**src/rtl/coincidence_trigger.sv**
```systemverilog
// -----------------------------------------------------------------------------
// coincidence_trigger
//
// Input conditioning in front of the BCD counter bank. Each raw channel
// (btn_a, btn_b) is synchronised into the clk domain, debounced, and
// edge-detected. Every accepted rising edge produces a one-cycle count pulse
// on its own channel. A coincidence pulse is produced when the A and B edges
// land within WINDOW_CYCLES clocks of each other.
//
// Ports
//   clk      in   system clock
//   rst      in   asynchronous, active-high reset; clears every register
//   btn_a    in   raw channel A, asynchronous to clk, may bounce
//   btn_b    in   raw channel B, asynchronous to clk, may bounce
//   pulse_a  out  one-cycle pulse per accepted A rising edge
//   pulse_b  out  one-cycle pulse per accepted B rising edge
//   pulse_c  out  one-cycle pulse per A/B coincidence, aligned with the
//                 pulse of the second edge of the pair
//   armed    out  high while a coincidence window is open
//
// Parameters
//   DEBOUNCE_CYCLES  consecutive stable samples needed to accept a level (>=1)
//   WINDOW_CYCLES    largest A-to-B edge separation that still coincides (>=1)
//   CNT_W            width of the debounce and window counters
// -----------------------------------------------------------------------------
module coincidence_trigger #(
   parameter int DEBOUNCE_CYCLES = 4,
   parameter int WINDOW_CYCLES   = 8,
   parameter int CNT_W           = 8
) (
   input  logic clk,
   input  logic rst,
   input  logic btn_a,
   input  logic btn_b,
   output logic pulse_a,
   output logic pulse_b,
   output logic pulse_c,
   output logic armed
);

   localparam logic [CNT_W-1:0] DB_LAST  = CNT_W'(DEBOUNCE_CYCLES - 1);
   localparam logic [CNT_W-1:0] WIN_LAST = CNT_W'(WINDOW_CYCLES);
   localparam logic [CNT_W-1:0] CNT_ONE  = CNT_W'(1);
   localparam logic [CNT_W-1:0] CNT_MAX  = {CNT_W{1'b1}};

   // Counter increment that holds at full scale instead of wrapping.
   function automatic logic [CNT_W-1:0] sat_inc(input logic [CNT_W-1:0] v);
      if (v == CNT_MAX) begin
         sat_inc = v;
      end else begin
         sat_inc = v + CNT_ONE;
      end
   endfunction

   typedef enum logic [1:0] {
      IDLE   = 2'd0,
      WAIT_B = 2'd1,
      WAIT_A = 2'd2
   } state_t;

   // Channel vectors: bit 0 is A, bit 1 is B.
   logic [1:0]       raw;
   logic [1:0]       meta_p0;
   logic [1:0]       sync_p1;
   logic [1:0]       lvl_p2;
   logic [1:0]       lvl_q_p3;
   logic [1:0]       rise;
   logic [1:0]       pulse_p3;
   logic [CNT_W-1:0] db [2];

   state_t           state;
   state_t           state_nxt;
   logic [CNT_W-1:0] win;
   logic [CNT_W-1:0] win_nxt;
   logic             coinc_nxt;
   logic             coinc_p3;
   logic             armed_p3;

   assign raw = {btn_b, btn_a};

   // ---- stage p0/p1: two-flop synchroniser ----------------------------------
   always_ff @(posedge clk or posedge rst) begin
      if (rst) begin
         meta_p0 <= '0;
         sync_p1 <= '0;
      end else begin
         meta_p0 <= raw;
         sync_p1 <= meta_p0;
      end
   end

   // ---- stage p2: debounce ---------------------------------------------------
   // A new level is accepted only after DEBOUNCE_CYCLES consecutive samples
   // that differ from the current one; any agreeing sample restarts the count.
   always_ff @(posedge clk or posedge rst) begin
      if (rst) begin
         lvl_p2 <= '0;
         for (int ch = 0; ch < 2; ch++) begin
            db[ch] <= '0;
         end
      end else begin
         for (int ch = 0; ch < 2; ch++) begin
            if (sync_p1[ch] == lvl_p2[ch]) begin
               db[ch] <= '0;
            end else if (db[ch] == DB_LAST) begin
               lvl_p2[ch] <= sync_p1[ch];
               db[ch]     <= '0;
            end else begin
               db[ch] <= sat_inc(db[ch]);
            end
         end
      end
   end

   // ---- stage p3: edge detect, pulse register and coincidence FSM ----------
   assign rise = lvl_p2 & ~lvl_q_p3;

   always_ff @(posedge clk or posedge rst) begin
      if (rst) begin
         lvl_q_p3 <= '0;
         pulse_p3 <= '0;
      end else begin
         lvl_q_p3 <= lvl_p2;
         pulse_p3 <= rise;
      end
   end

   // The second edge is checked before a repeat of the first, so a cycle with
   // both edges while waiting closes the pair rather than opening a new window.
   always_comb begin
      state_nxt = state;
      win_nxt   = win;
      coinc_nxt = 1'b0;
      case (state)
         IDLE: begin
            if (rise[0] && rise[1]) begin
               coinc_nxt = 1'b1;
            end else if (rise[0]) begin
               state_nxt = WAIT_B;
               win_nxt   = CNT_ONE;
            end else if (rise[1]) begin
               state_nxt = WAIT_A;
               win_nxt   = CNT_ONE;
            end
         end
         WAIT_B: begin
            if (rise[1]) begin
               coinc_nxt = 1'b1;
               state_nxt = IDLE;
               win_nxt   = '0;
            end else if (rise[0]) begin
               win_nxt = CNT_ONE;
            end else if (win == WIN_LAST) begin
               state_nxt = IDLE;
               win_nxt   = '0;
            end else begin
               win_nxt = sat_inc(win);
            end
         end
         WAIT_A: begin
            if (rise[0]) begin
               coinc_nxt = 1'b1;
               state_nxt = IDLE;
               win_nxt   = '0;
            end else if (rise[1]) begin
               win_nxt = CNT_ONE;
            end else if (win == WIN_LAST) begin
               state_nxt = IDLE;
               win_nxt   = '0;
            end else begin
               win_nxt = sat_inc(win);
            end
         end
         default: begin
            state_nxt = IDLE;
            win_nxt   = '0;
         end
      endcase
   end

   // armed is registered from the next state so it tracks (state != IDLE)
   // exactly, with no extra cycle of lag.
   always_ff @(posedge clk or posedge rst) begin
      if (rst) begin
         state    <= IDLE;
         win      <= '0;
         coinc_p3 <= 1'b0;
         armed_p3 <= 1'b0;
      end else begin
         state    <= state_nxt;
         win      <= win_nxt;
         coinc_p3 <= coinc_nxt;
         armed_p3 <= (state_nxt != IDLE);
      end
   end

   assign pulse_a = pulse_p3[0];
   assign pulse_b = pulse_p3[1];
   assign pulse_c = coinc_p3;
   assign armed   = armed_p3;

endmodule

```
**config.mk**
```make
export PLATFORM = asap7
export DESIGN_NAME = coincidence_trigger
export DESIGN_NICKNAME = d
export VERILOG_FILES = /design/src/rtl/coincidence_trigger.sv
export SDC_FILE = /design/constraint.sdc
export NUM_CORES = 1
export LEC_CHECK = 0
export BUFFER_PORTS_ARGS = -buffer_cell BUFx2_ASAP7_75t_R
export CAP_MARGIN = 5
export CORE_MARGIN = 1.2
export CORE_UTILIZATION = 25
export CORNER = TC
export CTS_BUF_LIST = BUFx2_ASAP7_75t_R BUFx4_ASAP7_75t_R BUFx8_ASAP7_75t_R
export CTS_CLUSTER_DIAMETER = 5
export DETAILED_ROUTE_END_ITERATION = 6
export GPL_ROUTABILITY_DRIVEN = 1
export PLACE_DENSITY = 0.43
export SYNTH_ARGS = -nofsm -noshare
export SYNTH_HDL_FRONTEND = slang
export SYNTH_SLANG_ARGS = --single-unit
```
**constraint.sdc**
```tcl
# times in ps, capacitances in fF
create_clock -name clk -period 210 [get_ports clk]
set_input_delay 42 -clock clk [delete_from_list [all_inputs] [get_ports clk]]
set_output_delay 42 -clock clk [all_outputs]
set_load 0.5 [all_outputs]
```
Word-level counts from Yosys, hierarchy flattened
Index checks and enable logic that the tools add are counted.
- register bits: 38
- input bits: 4
- output and inout port bits: 4
- logic and storage cells: 68
- add/subtract/negate cells: 3
- eq/ne operators: 14
- multiplexer cells: 29
- bitwise operators: 4
- reductions and logical operators: 6
- operator list (cell ; count):
    $mux W8 ; 15
    $add A8 B1 Y8 const B ; 3
    $eq A8 B8 Y1 const B ; 3
    $pmux W8 S3 ; 1
    $eq A8 B2 Y1 const B ; 2
    $mux W2 ; 8
    $ne A3 B3 Y1 const B ; 3
    $eq A8 B4 Y1 const B ; 1
    $pmux W2 S3 ; 1
    $reduce_and A2 Y1 ; 3
    $mux W1 ; 3
    $pmux W1 S3 ; 1
    $and A2 B2 Y2 ; 1
    $eq A1 B1 Y1 ; 2
    $eq A2 B1 Y1 const B ; 1
    $eq A2 B2 Y1 const B ; 1
    $logic_not A2 Y1 ; 1
    $ne A2 B2 Y1 const B ; 1
    $not A1 Y1 ; 2
    $not A2 Y2 ; 1
    $reduce_bool A2 Y1 ; 1
    $logic_and A1 B1 Y1 ; 1

Longest topological paths before layout
Gate-level depths: netlist of the first run.
- word-level depth: 7
- gate-level depth with buffers: 5
- mapped depth without buffers: 4

Worst setup path after synthesis of the first run
No wires, ideal clock.
- path kind: reg-to-reg
- from: register lvl_p2[0]
- to: register win[3]
- setup time: 28.0 ps
- arrival time: 217.7 ps
- required time: 182.0 ps
- setup slack: -35.7 ps
- stages on the path, launching flop included: 6
- path buffers: 1
- period minus slack after synthesis: 245.7 ps
- cell sequence: DFFASRHQNx1 > INVx3 > OA211x2 > BUFx2 > OR3x1 > AOI22x1
- word-level cells in the longest chain between the ends: 4
- elaborated cells on any way between the ends: 11
- classes of those cells: eq/ne (2); mux (6); bitwise (1); reduce/logical (2)
- ends and longest elaborated chain (what ; RTL line ; text):
    from (decl) ; 65 ; logic [1:0] lvl_p2;
    from (signal, indexed assignment) ; 106 ; lvl_p2[ch] <= sync_p1[ch];
    $and A2 B2 Y2 (*) ; 116 ; assign rise = lvl_p2 & ~lvl_q_p3;
    $mux W8 (tied with other cells) ; 151 ; end else if (rise[0]) begin
    $mux W8 (tied with other cells) ; 147 ; if (rise[1]) begin
    $pmux W8 S3 / $reduce_and A2 Y1 (equally long branches) ; - ;
    to (signal assigned) ; 191 ; win <= win_nxt;
    to (decl) ; 73 ; logic [CNT_W-1:0] win;
Mark *: on every way between the ends. The rest lies on a longest branch, timed or not. The select of a mux whose other input is x is not followed.
A chain may end at the register's enable or synchronous reset.

Worst setup path after layout of the first run
- from: register state[0]
- to: register win[6]
- word-level cells in the longest chain between the ends: 3
- elaborated cells on any way between the ends: 7
- classes of those cells: eq/ne (4); mux (1); reduce/logical (2)
- ends and longest elaborated chain (what ; RTL line ; text):
    from (decl) ; 71 ; state_t state;
    from (signal assigned) ; 190 ; state <= state_nxt;
    $logic_not A2 Y1 ; 134 ; case (state)
    $ne A3 B3 Y1 (no source line) / $ne A2 B2 Y1 (equally long branches) ; - ;
    $reduce_and A2 Y1 (no source line) ; - ;
Parallel ways exist; a longest one is shown, timed or not.

==> impl_metrics.yaml, run 1 <==
worst_setup_path:
  rrSetupSlack_ps: -34
  crit_family: "flip-flops"
  cp_num_buf_inv: 1
  worstSetupStartpoint: "state[0]"
  required_ps: 248
  rr_startpoint: "state[0]"
  path_cells: "XNOR2x2 -> AO221x2 -> BUFx6f -> OR4x1 -> AOI22x1"
  rr_endpoint: "win[6]"
  worstPathArrival_ps: 281
  startpoint_type: "register"
  slowest_delay_ps: 64
  worstPathMaxFanout: 5
  cp-end-kind: "register"
  r2r_cells: 5
  slowest_stage: "DFFASRHQNx1"
  crit_type: "reg2reg"
route:
  totalWireLength_um: 538
  drcViolationCount: 0
  drtPass1Iterations: 3
  ant_nets: 0
  vias: 2147
  wire_per_inst_um: 1.394
  avgViaCountPerCell: 5.562
  dr.first_iter.drc_count: 67
timing:
  fin_worst_skew_ps: 3.327
  max_freq_ghz: 4.104
  tightestPinTransition_ps: 117.5
  min_period_ps: 243.7
  finalSetupViolations: 22
  fin_crit_sh_pct: 116.0
  slew_headroom_pct: 63.27
  finalMaxSlewViolations: 0
  finalHoldViolations: 0
  setup_slack_ps: -33.65
  rsz0062_at_grt: "true"
synthesis:
  ys_async_sr_fraction_pct: 100.0
  ys_seq_area_share_pct: 47.59
  synth_fa_ha_area_share_pct: 0
  synth_comb_area_leader: "compound AO/OA/AOI/OAI gates"
  syn_area_per_cell_um2: 0.1552
  synth-xor-area-share_pct: 2.119
  netlist_top_cells_area: "DFFASRHQNx1 (48%), INVx1 (4.2%), OR3x1 (3.8%)"
  synth_flop_cell: "DFFASRHQNx1"
  syn_inst: 195
  yosys_register_bits: 38
  synth_compound_area_share_pct: 21.77
  ys_types: 39
  syn_area_um2: 30.27
  yosysTopAreaCellShare_pct: 47.59
  ys.warnings.count: 1
  yosys.area_share.simple_pct: 21.53
  netlist.top_cell.by_area: "DFFASRHQNx1"
placed_design:
  dpl_cell_area_um2: 38.93
  pre_cts_ws_ps: -44.74
  numPortBuffers: 7
  dp_hpwl_um: 396.3
  gp_congestion: 0.5029
die:
  fp.dieArea_um2: 179.6
  die_y_um: 13.40
  start_util_pct: 25.69
  ios: 8
  core_region_area_um2: 117.8
  die_w_um: 13.40
  rows: 40
pwr:
  power.internal_uw: 574.3
  comb_power_share_pct: 59.1
  p_sw_share_pct: 38.21
  power_frac_seq_pct: 27.3
  ir_drop_mv: 11.29
  p_switching_uw: 355.1
  clockPowerShare_pct: 13.6
  leakage_uw: 0.03178
  p_per_area_mw_per_mm2: 22450
layout:
  diodes: 0
  final_cell_area_um2: 41.39
  finalNetCount: 309
  multi_input_comb_area_um2: 14.22
  drive_above_1_share_pct: 41.83
  seq_area_um2: 14.41
  n_fill_cell: 582
  syn_to_final_growth_pct: 36.75
clock_network:
  clk_pin_slew_ps: 24
  cts_root_buf: "BUFx4"
  htree_levels: 2
  cts_tree: "done"
  cts.sinks: 38
  clock_latency_ps: 56
  cts_max_path_buffers: 2
  cts_made_buffers: 5
worst_hold_path:
  min-delay-start: "btn_a"
  hold_class: "in2reg"
  min_path_cells: 3
  hold_end: "meta_p0[0]"
global_routing:
  grt_usage_pct: 3.939
  m4_usage_pct: 1.281
  grt_use_m3_pct: 7.914
  grt_start_max_net_pins: 39
  m2_usage_pct: 8.924
  grt_pass1_vias: 2048
  grt_overflow_total: 0
  grt_first_pass_wirelength_um: 930
  busiest_layer: "M2"
outcome:
  outcome: "complete, but fails checks"
  violations: "negative setup slack"
flow_run:
  max-cap-violations: 0
## metal layers
| metal | vias up | routed length [um] | share of wire, % |
|---|---|---|---|
| M5 | 0 | 7 | 1.3 |
| M3 | 57 | 280 | 52 |
| M7 | - | 0 | 0 |
| M6 | 0 | 0 | 0 |
| M2 | 1211 | 224 | 42 |
| M4 | 4 | 26 | 4.8 |
| M1 | 875 | - | - |
## power groups by stage
stage / Combinational [uW] / Sequential (uW) / Clock, uW
final: 549 / 254 / 126
after global routing: 579 / 258 / 136
after CTS: 548 / 255 / 130
after detailed placement: 510 / 260 / 0
after global placement: 510 / 260 / 0
after floorplan: 333 / 279 / 0
## state kept, by name, summed over array words and instances, names as in the netlist
name / flops
pulse_c: 1
armed: 1
lvl_q_p3: 2
pulse_p3: 2
lvl_p2: 2
state: 2
win: 8
meta_p0: 2
sync_p1: 2
db: 16
## worst min-delay path, cell delays in order
cell and delay (ps):
BUFx2 15, BUFx2 17, BUFx2 17
## cells by family (layout without fill, tap and decap cells)
| kind of cell | after synthesis | count (layout) |
|---|---|---|
| AND/OR/NAND/NOR | 65 | 66 |
| AO/OA/AOI/OAI | 48 | 48 |
| XOR/XNOR | 4 | 4 |
| other | 1 | 38 |
| flip-flops | 38 | 38 |
| buffers and inverters | 39 | 112 |
## layout by cell type, fill, tap and decap left out, types with 3 or more instances in the layout
cell type and count:
AND2x2 4, AND3x1 4, AND4x1 4, AO211x2 4
AO21x1 3, AOI21x1 4, AOI22x1 5, BUFx2 12
BUFx3 55, BUFx4 5, BUFx6f 6, DFFASRHQNx1 38
INVx1 27, INVx2 4, NAND2x1 8, NOR2x1 9
NOR3x1 4, OA211x2 7, OA21x2 5, OAI21x1 7
OR2x2 3, OR3x1 12, OR4x1 8, TIEHIx1 38
XNOR2x2 3
## metrics by stage
step / total power [uW] / util [%] / hold slack [ps] / TNS [ps] / instances
after CTS: 932.3 / 35.05 / 15.51 / -377.7 / 386
after global placement: 769.7 / 33.04 / 46.69 / -446.9 / 365
after detailed placement: 770.5 / 33.04 / 47.14 / -463.2 / 365
after floorplan: 612.5 / - / 31.62 / -453.6 / 232
after global routing: 973.1 / 35.14 / 15.01 / -506.5 / 386
final: 929.4 / 35.14 / 17.58 / -358.5 / 386
## worst max path at each step
stage                     endpoint  cells past startpoint
after CTS                   win[6]                      5
after global routing        win[6]                      5
after floorplan             win[2]                      4
after detailed placement    win[6]                      6
final                       win[6]                      5
after global placement      win[6]                      6
## what timing repair did
| item | CTS | global route |
|---|---|---|
| cloned | 1 | 0 |
| resized for setup | 10 | 3 |
| setup buffers | 8 | 0 |
| hold buffers | 4 | 0 |
| endpoints found under the setup margin | 24 | 27 |
| hold endpoints to repair | 2 | 0 |
| pin swaps | 18 | 9 |
## Yosys cell counts (5+ instances only)
cell	number
AND4x1	5
INVx1	29
NAND2x1	9
DFFASRHQNx1	38
OA21x2	5
BUFx2	6
OR3x1	13
OA211x2	7
NOR2x1	10
OAI21x1	7
AOI22x1	5
OR4x1	8
## area by class of cell
cell class,instances,share of cell area (%)
clock buffer,6,1.409
clock inverter,2,0.3875
inverter,31,3.452
multi-input combinational,118,34.34
sequential,38,34.80
tap,80,5.636
tie,38,4.016
timing repair buffer,73,15.96
No activity file was read; power rests on OpenSTA's default activity.
==> inputs of run 2 (changes only) <==
Settings changed: CORE_UTILIZATION 25 to 40, PLACE_DENSITY 0.43 to 0.6.
==> impl_metrics.yaml, run 2 (synthesis gave the netlist of run 1 again) <==
outcome:
  outcome: "complete, but fails checks"
  violations: "negative setup slack"
worst_setup_path:
  rrSetupSlack_ps: -30
  worstPathArrival_ps: 274
  required_ps: 244
  crit_type: "reg2reg"
  slowest_stage: "DFFASRHQNx1"
  startpoint_type: "register"
  r2r_cells: 5
  worstPathMaxFanout: 7
  path_cells: "XNOR2x2 -> AO221x2 -> BUFx6f -> OR3x1 -> AOI22x1"
  cp-end-kind: "register"
  slowest_delay_ps: 66
layout:
  final_cell_mix: "BUFx3 (58), DFFASRHQNx1 (38), TIEHIx1 (38)"
  fin_util_pct: 56.47
  finalNetCount: 311
  syn_to_final_growth_pct: 34.92
  reg_top3: "db (16), win (8)"
  regMostFlops: "db"
  final_common_cell: "BUFx3"
  diodes: 0
  largest_register_ffs: 16
  drive_above_1_share_pct: 41.56
route:
  vias: 2194
  totalWireLength_um: 504
  wl_m3_um: 242
  wl_m2_um: 226
  wl_m4_um: 27
  dr.first_iter.drc_count: 29
  ant_nets: 0
  drcViolationCount: 0
  drtPass1Iterations: 2
  wire_per_inst_um: 1.362
  avgViaCountPerCell: 5.930
clock_network:
  cts_made_buffers: 5
  cts.sinks: 38
  cts_max_path_buffers: 2
  htree_levels: 2
  clk_pin_slew_ps: 36
  clock_latency_ps: 54
  cts_tree: "done"
  cts_root_buf: "BUFx2"
global_routing:
  grt_overflow_total: 0
  grt_first_pass_wirelength_um: 882
  grt_start_max_net_pins: 39
  grt_pass1_vias: 2015
  grt_usage_pct: 5.438
die:
  start_util_pct: 41.85
  ios: 8
  die_w_um: 11.10
  rows: 31
  core_region_area_um2: 72.32
  fp.dieArea_um2: 123.2
  die_y_um: 11.10
pwr:
  clockPowerShare_pct: 12.8
  power_frac_seq_pct: 28.7
  power.internal_uw: 550.1
  comb_power_share_pct: 58.4
  leakage_uw: 0.03204
  p_switching_uw: 341.2
  ir_drop_mv: 6.101
  p_per_area_mw_per_mm2: 21830
  p_total_uw: 891.4
  p_sw_share_pct: 38.28
placed_design:
  numPortBuffers: 7
  gp_congestion: 0.5462
  dp_hpwl_um: 366.3
timing:
  finalMaxSlewViolations: 0
  fin_crit_sh_pct: 114.1
  finalHoldViolations: 0
  slew_headroom_pct: 64.33
  whs_ps: 16.20
  tightestPinTransition_ps: 114.1
  min_period_ps: 239.5
  fin_worst_skew_ps: 5.926
  tns_ps: -347.1
  setup_slack_ps: -29.51
  max_freq_ghz: 4.175
  finalSetupViolations: 24
  rsz0062_at_grt: "true"
worst_hold_path:
  hold_class: "in2reg"
  min_path_cells: 3
flow_run:
  max-cap-violations: 0
==> run 2: metal layers <==
layer / track usage [%] / part of all wire, %
M3: 10.53 / 48
M2: 12.89 / 45
M5: 1.421 / 1.4
M7: 0 / 0
M4: 1.667 / 5.4
M6: 0 / 0
==> run 2: final timing paths <==
path | from | end
setup / recovery | state[1] | win[3]
hold / removal | btn_a | meta_p0[0]
setup reg to reg | state[1] | win[3]
hold reg to reg | meta_p0[0] | sync_p1[0]
max in group asynchronous | rst | win[1]
min in group asynchronous | rst | meta_p0[0]
==> run 2: worst max-delay path: cells and delay by family, from the launching register on <==
kind | cells | cell delay [ps]
AOI/OAI and AO/OA | 2 | 62
xor gates and xnor gates | 1 | 39
and+or+nand+nor | 1 | 31
buffers and inverters | 1 | 24
DFF | 1 | 66
==> run 2: what timing repair did <==
action                     CTS  global route
setup endpoints to repair   27            29
pin swaps                   18            14
hold endpoints to repair     2             0
gates resized for setup      8             2
hold buffers                 4             0
gates cloned                 1             0
setup buffers               12             1
==> run 2: layout make-up <==
| cell class | count | area (um2) |
|---|---|---|
| tap | 62 | 1.808 |
| inverter | 31 | 1.414 |
| timing repair buffer | 75 | 6.721 |
| fill | 416 | 31.48 |
| tie | 38 | 1.662 |
| multi-input combinational | 118 | 14.16 |
| sequential | 38 | 14.41 |
| clock buffer | 7 | 0.6124 |
| clock inverter | 1 | 0.05832 |
==> run 2: stage by stage <==
stage | cell area [um2] | worst slack [ps] | cells
floorplan | 32.03 | -32.49 | 232
global placement | 38.14 | -34.78 | 344
detailed placement | 38.14 | -37.44 | 344
CTS | 40.71 | -30.30 | 369
global route | 40.84 | -34.24 | 370
finish | 40.84 | -29.51 | 370
==> run 2: power by group through the flow <==
stage / clock network (uW) / logic, uW / registers [uW]
after floorplan: 0 / 333 / 279
after global placement: 0 / 482 / 263
after detailed placement: 0 / 485 / 264
after CTS: 117 / 515 / 257
after global routing: 123 / 548 / 260
final: 114 / 521 / 256
==> inputs of run 3 (changes only) <==
==> constraint.sdc (replaced) <==
# times in ps, capacitances in fF
create_clock -name clk -period 210 [get_ports clk]
set_input_delay 21 -clock clk [delete_from_list [all_inputs] [get_ports clk]]
set_output_delay 21 -clock clk [all_outputs]
set_load 0.5 [all_outputs]
==> impl_metrics.yaml, run 3 (synthesis gave the netlist of run 1 again) <==
die:
  core_region_area_um2: 72.32
  die_w_um: 11.10
  rows: 31
  start_util_pct: 41.85
  ios: 8
  die_y_um: 11.10
  fp.dieArea_um2: 123.2
timing:
  finalMaxSlewViolations: 0
  tightestPinTransition_ps: 114.0
  max_freq_ghz: 4.180
  finalSetupViolations: 24
  rsz0062_at_grt: "true"
  finalHoldViolations: 0
  fin_worst_skew_ps: 5.948
  slew_headroom_pct: 64.37
  fin_crit_sh_pct: 113.9
  min_period_ps: 239.2
  setup_slack_ps: -29.23
flow_run:
  max-cap-violations: 0
route:
  wire_per_inst_um: 1.367
  avgViaCountPerCell: 5.949
  drcViolationCount: 0
  totalWireLength_um: 510
  ant_nets: 0
  dr.first_iter.drc_count: 31
  vias: 2219
  drtPass1Iterations: 2
placed_design:
  numPortBuffers: 7
  gp_congestion: 0.5462
  dp_hpwl_um: 366.3
  pre_cts_ws_ps: -37.44
  dpl_cell_area_um2: 38.14
layout:
  diodes: 0
  finalNetCount: 314
  reg_top3: "db (16), win (8)"
  n_fill_cell: 411
  fin_util_pct: 56.77
  largest_register_ffs: 16
  regMostFlops: "db"
  final_cell_area_um2: 41.06
  syn_to_final_growth_pct: 35.65
  final_common_cell: "BUFx3"
  final_cell_mix: "BUFx3 (58), DFFASRHQNx1 (38), TIEHIx1 (38)"
  drive_above_1_share_pct: 42.12
global_routing:
  grt_pass1_vias: 2027
  grt_start_max_net_pins: 39
  grt_use_m3_pct: 10.65
  grt_usage_pct: 5.466
  grt_overflow_total: 0
  m2_usage_pct: 12.83
  busiest_layer: "M2"
  m4_usage_pct: 1.732
  grt_first_pass_wirelength_um: 886
pwr:
  leakage_uw: 0.03224
  p_per_area_mw_per_mm2: 21730
  ir_drop_mv: 6.098
worst_setup_path:
  rr_startpoint: "state[1]"
  required_ps: 245
  cp-end-kind: "register"
  worstSetupStartpoint: "state[1]"
  worstPathArrival_ps: 274
  worstPathMaxFanout: 7
  crit_type: "reg2reg"
  startpoint_type: "register"
  rrSetupSlack_ps: -29
clock_network:
  cts_made_buffers: 5
  cts_root_buf: "BUFx2"
  clock_latency_ps: 54
  cts_tree: "done"
  cts_max_path_buffers: 2
  cts.sinks: 38
  clk_pin_slew_ps: 36
  htree_levels: 2
outcome:
  violations: "negative setup slack"
  outcome: "complete, but fails checks"
worst_hold_path:
  hold_class: "in2reg"
  min-delay-start: "btn_a"
==> run 3: changes by cell type in the layout (fill, tap and decap cells not counted) <==
cell	change
BUFx2	+3
==> run 3: routing by layer <==
metal	vias up	wire [um]	part of all wire [%]
M7	-	0	0
M3	67	248	49
M1	885	-	-
M2	1261	223	44
M6	0	0	0
M4	6	30	5.9
M5	0	7	1.4
==> run 3: power by group <==
part	total [uW]	switching (uW)	internal, uW
Combinational	521	242	279
Clock	115	68.8	46.0
Sequential	256	30.9	225
==> run 3: path summary, 6_finish.rpt <==
kind	endpoint	depth (start not counted)
worst max register to register	win[3]	5
max in group asynchronous	win[1]	4
worst min-delay path	meta_p0[0]	4
min in group asynchronous	meta_p0[0]	4
worst min register to register	sync_p1[0]	1
worst max-delay path	win[3]	5
==> run 3: metrics by stage <==
stage                     power [uW]  hold WS [ps]  setup TNS [ps]  std cells
after floorplan                612.5         10.62          -453.6        232
final                          892.3         13.05          -343.7        373
after detailed placement       748.6         26.49          -405.9        344
after global placement         745.3         26.44          -376.1        344
after CTS                      890.1        0.5071          -367.2        371
after global routing           932.7         9.183          -488.5        373
==> run 3: critical path: stages, from the launching register on <==
cell	delay (ps)
DFFASRHQNx1	66
XNOR2x2	39
AO221x2	47
BUFx6f	24
OR3x1	31
AOI22x1	15
==> run 3: what timing repair did <==
action | in CTS | in global routing
setup buffers | 12 | 1
gates cloned | 1 | 0
hold buffers | 6 | 1
setup endpoints to repair | 27 | 29
endpoints found under the hold margin | 2 | 3
pin swaps | 18 | 14
resized for setup | 8 | 2
==> run 3: final cells by class <==
class / count / area [um2] / share of cell area, %
Timing Repair Buffer: 78 / 6.940 / 16.90
Clock inverter: 1 / 0.05832 / 0.1420
Sequential cell: 38 / 14.41 / 35.09
Tie cell: 38 / 1.662 / 4.048
Tap cell: 62 / 1.808 / 4.403
Multi-Input combinational cell: 118 / 14.16 / 34.48
Clock buffer: 7 / 0.6124 / 1.491
Inverter: 31 / 1.414 / 3.445
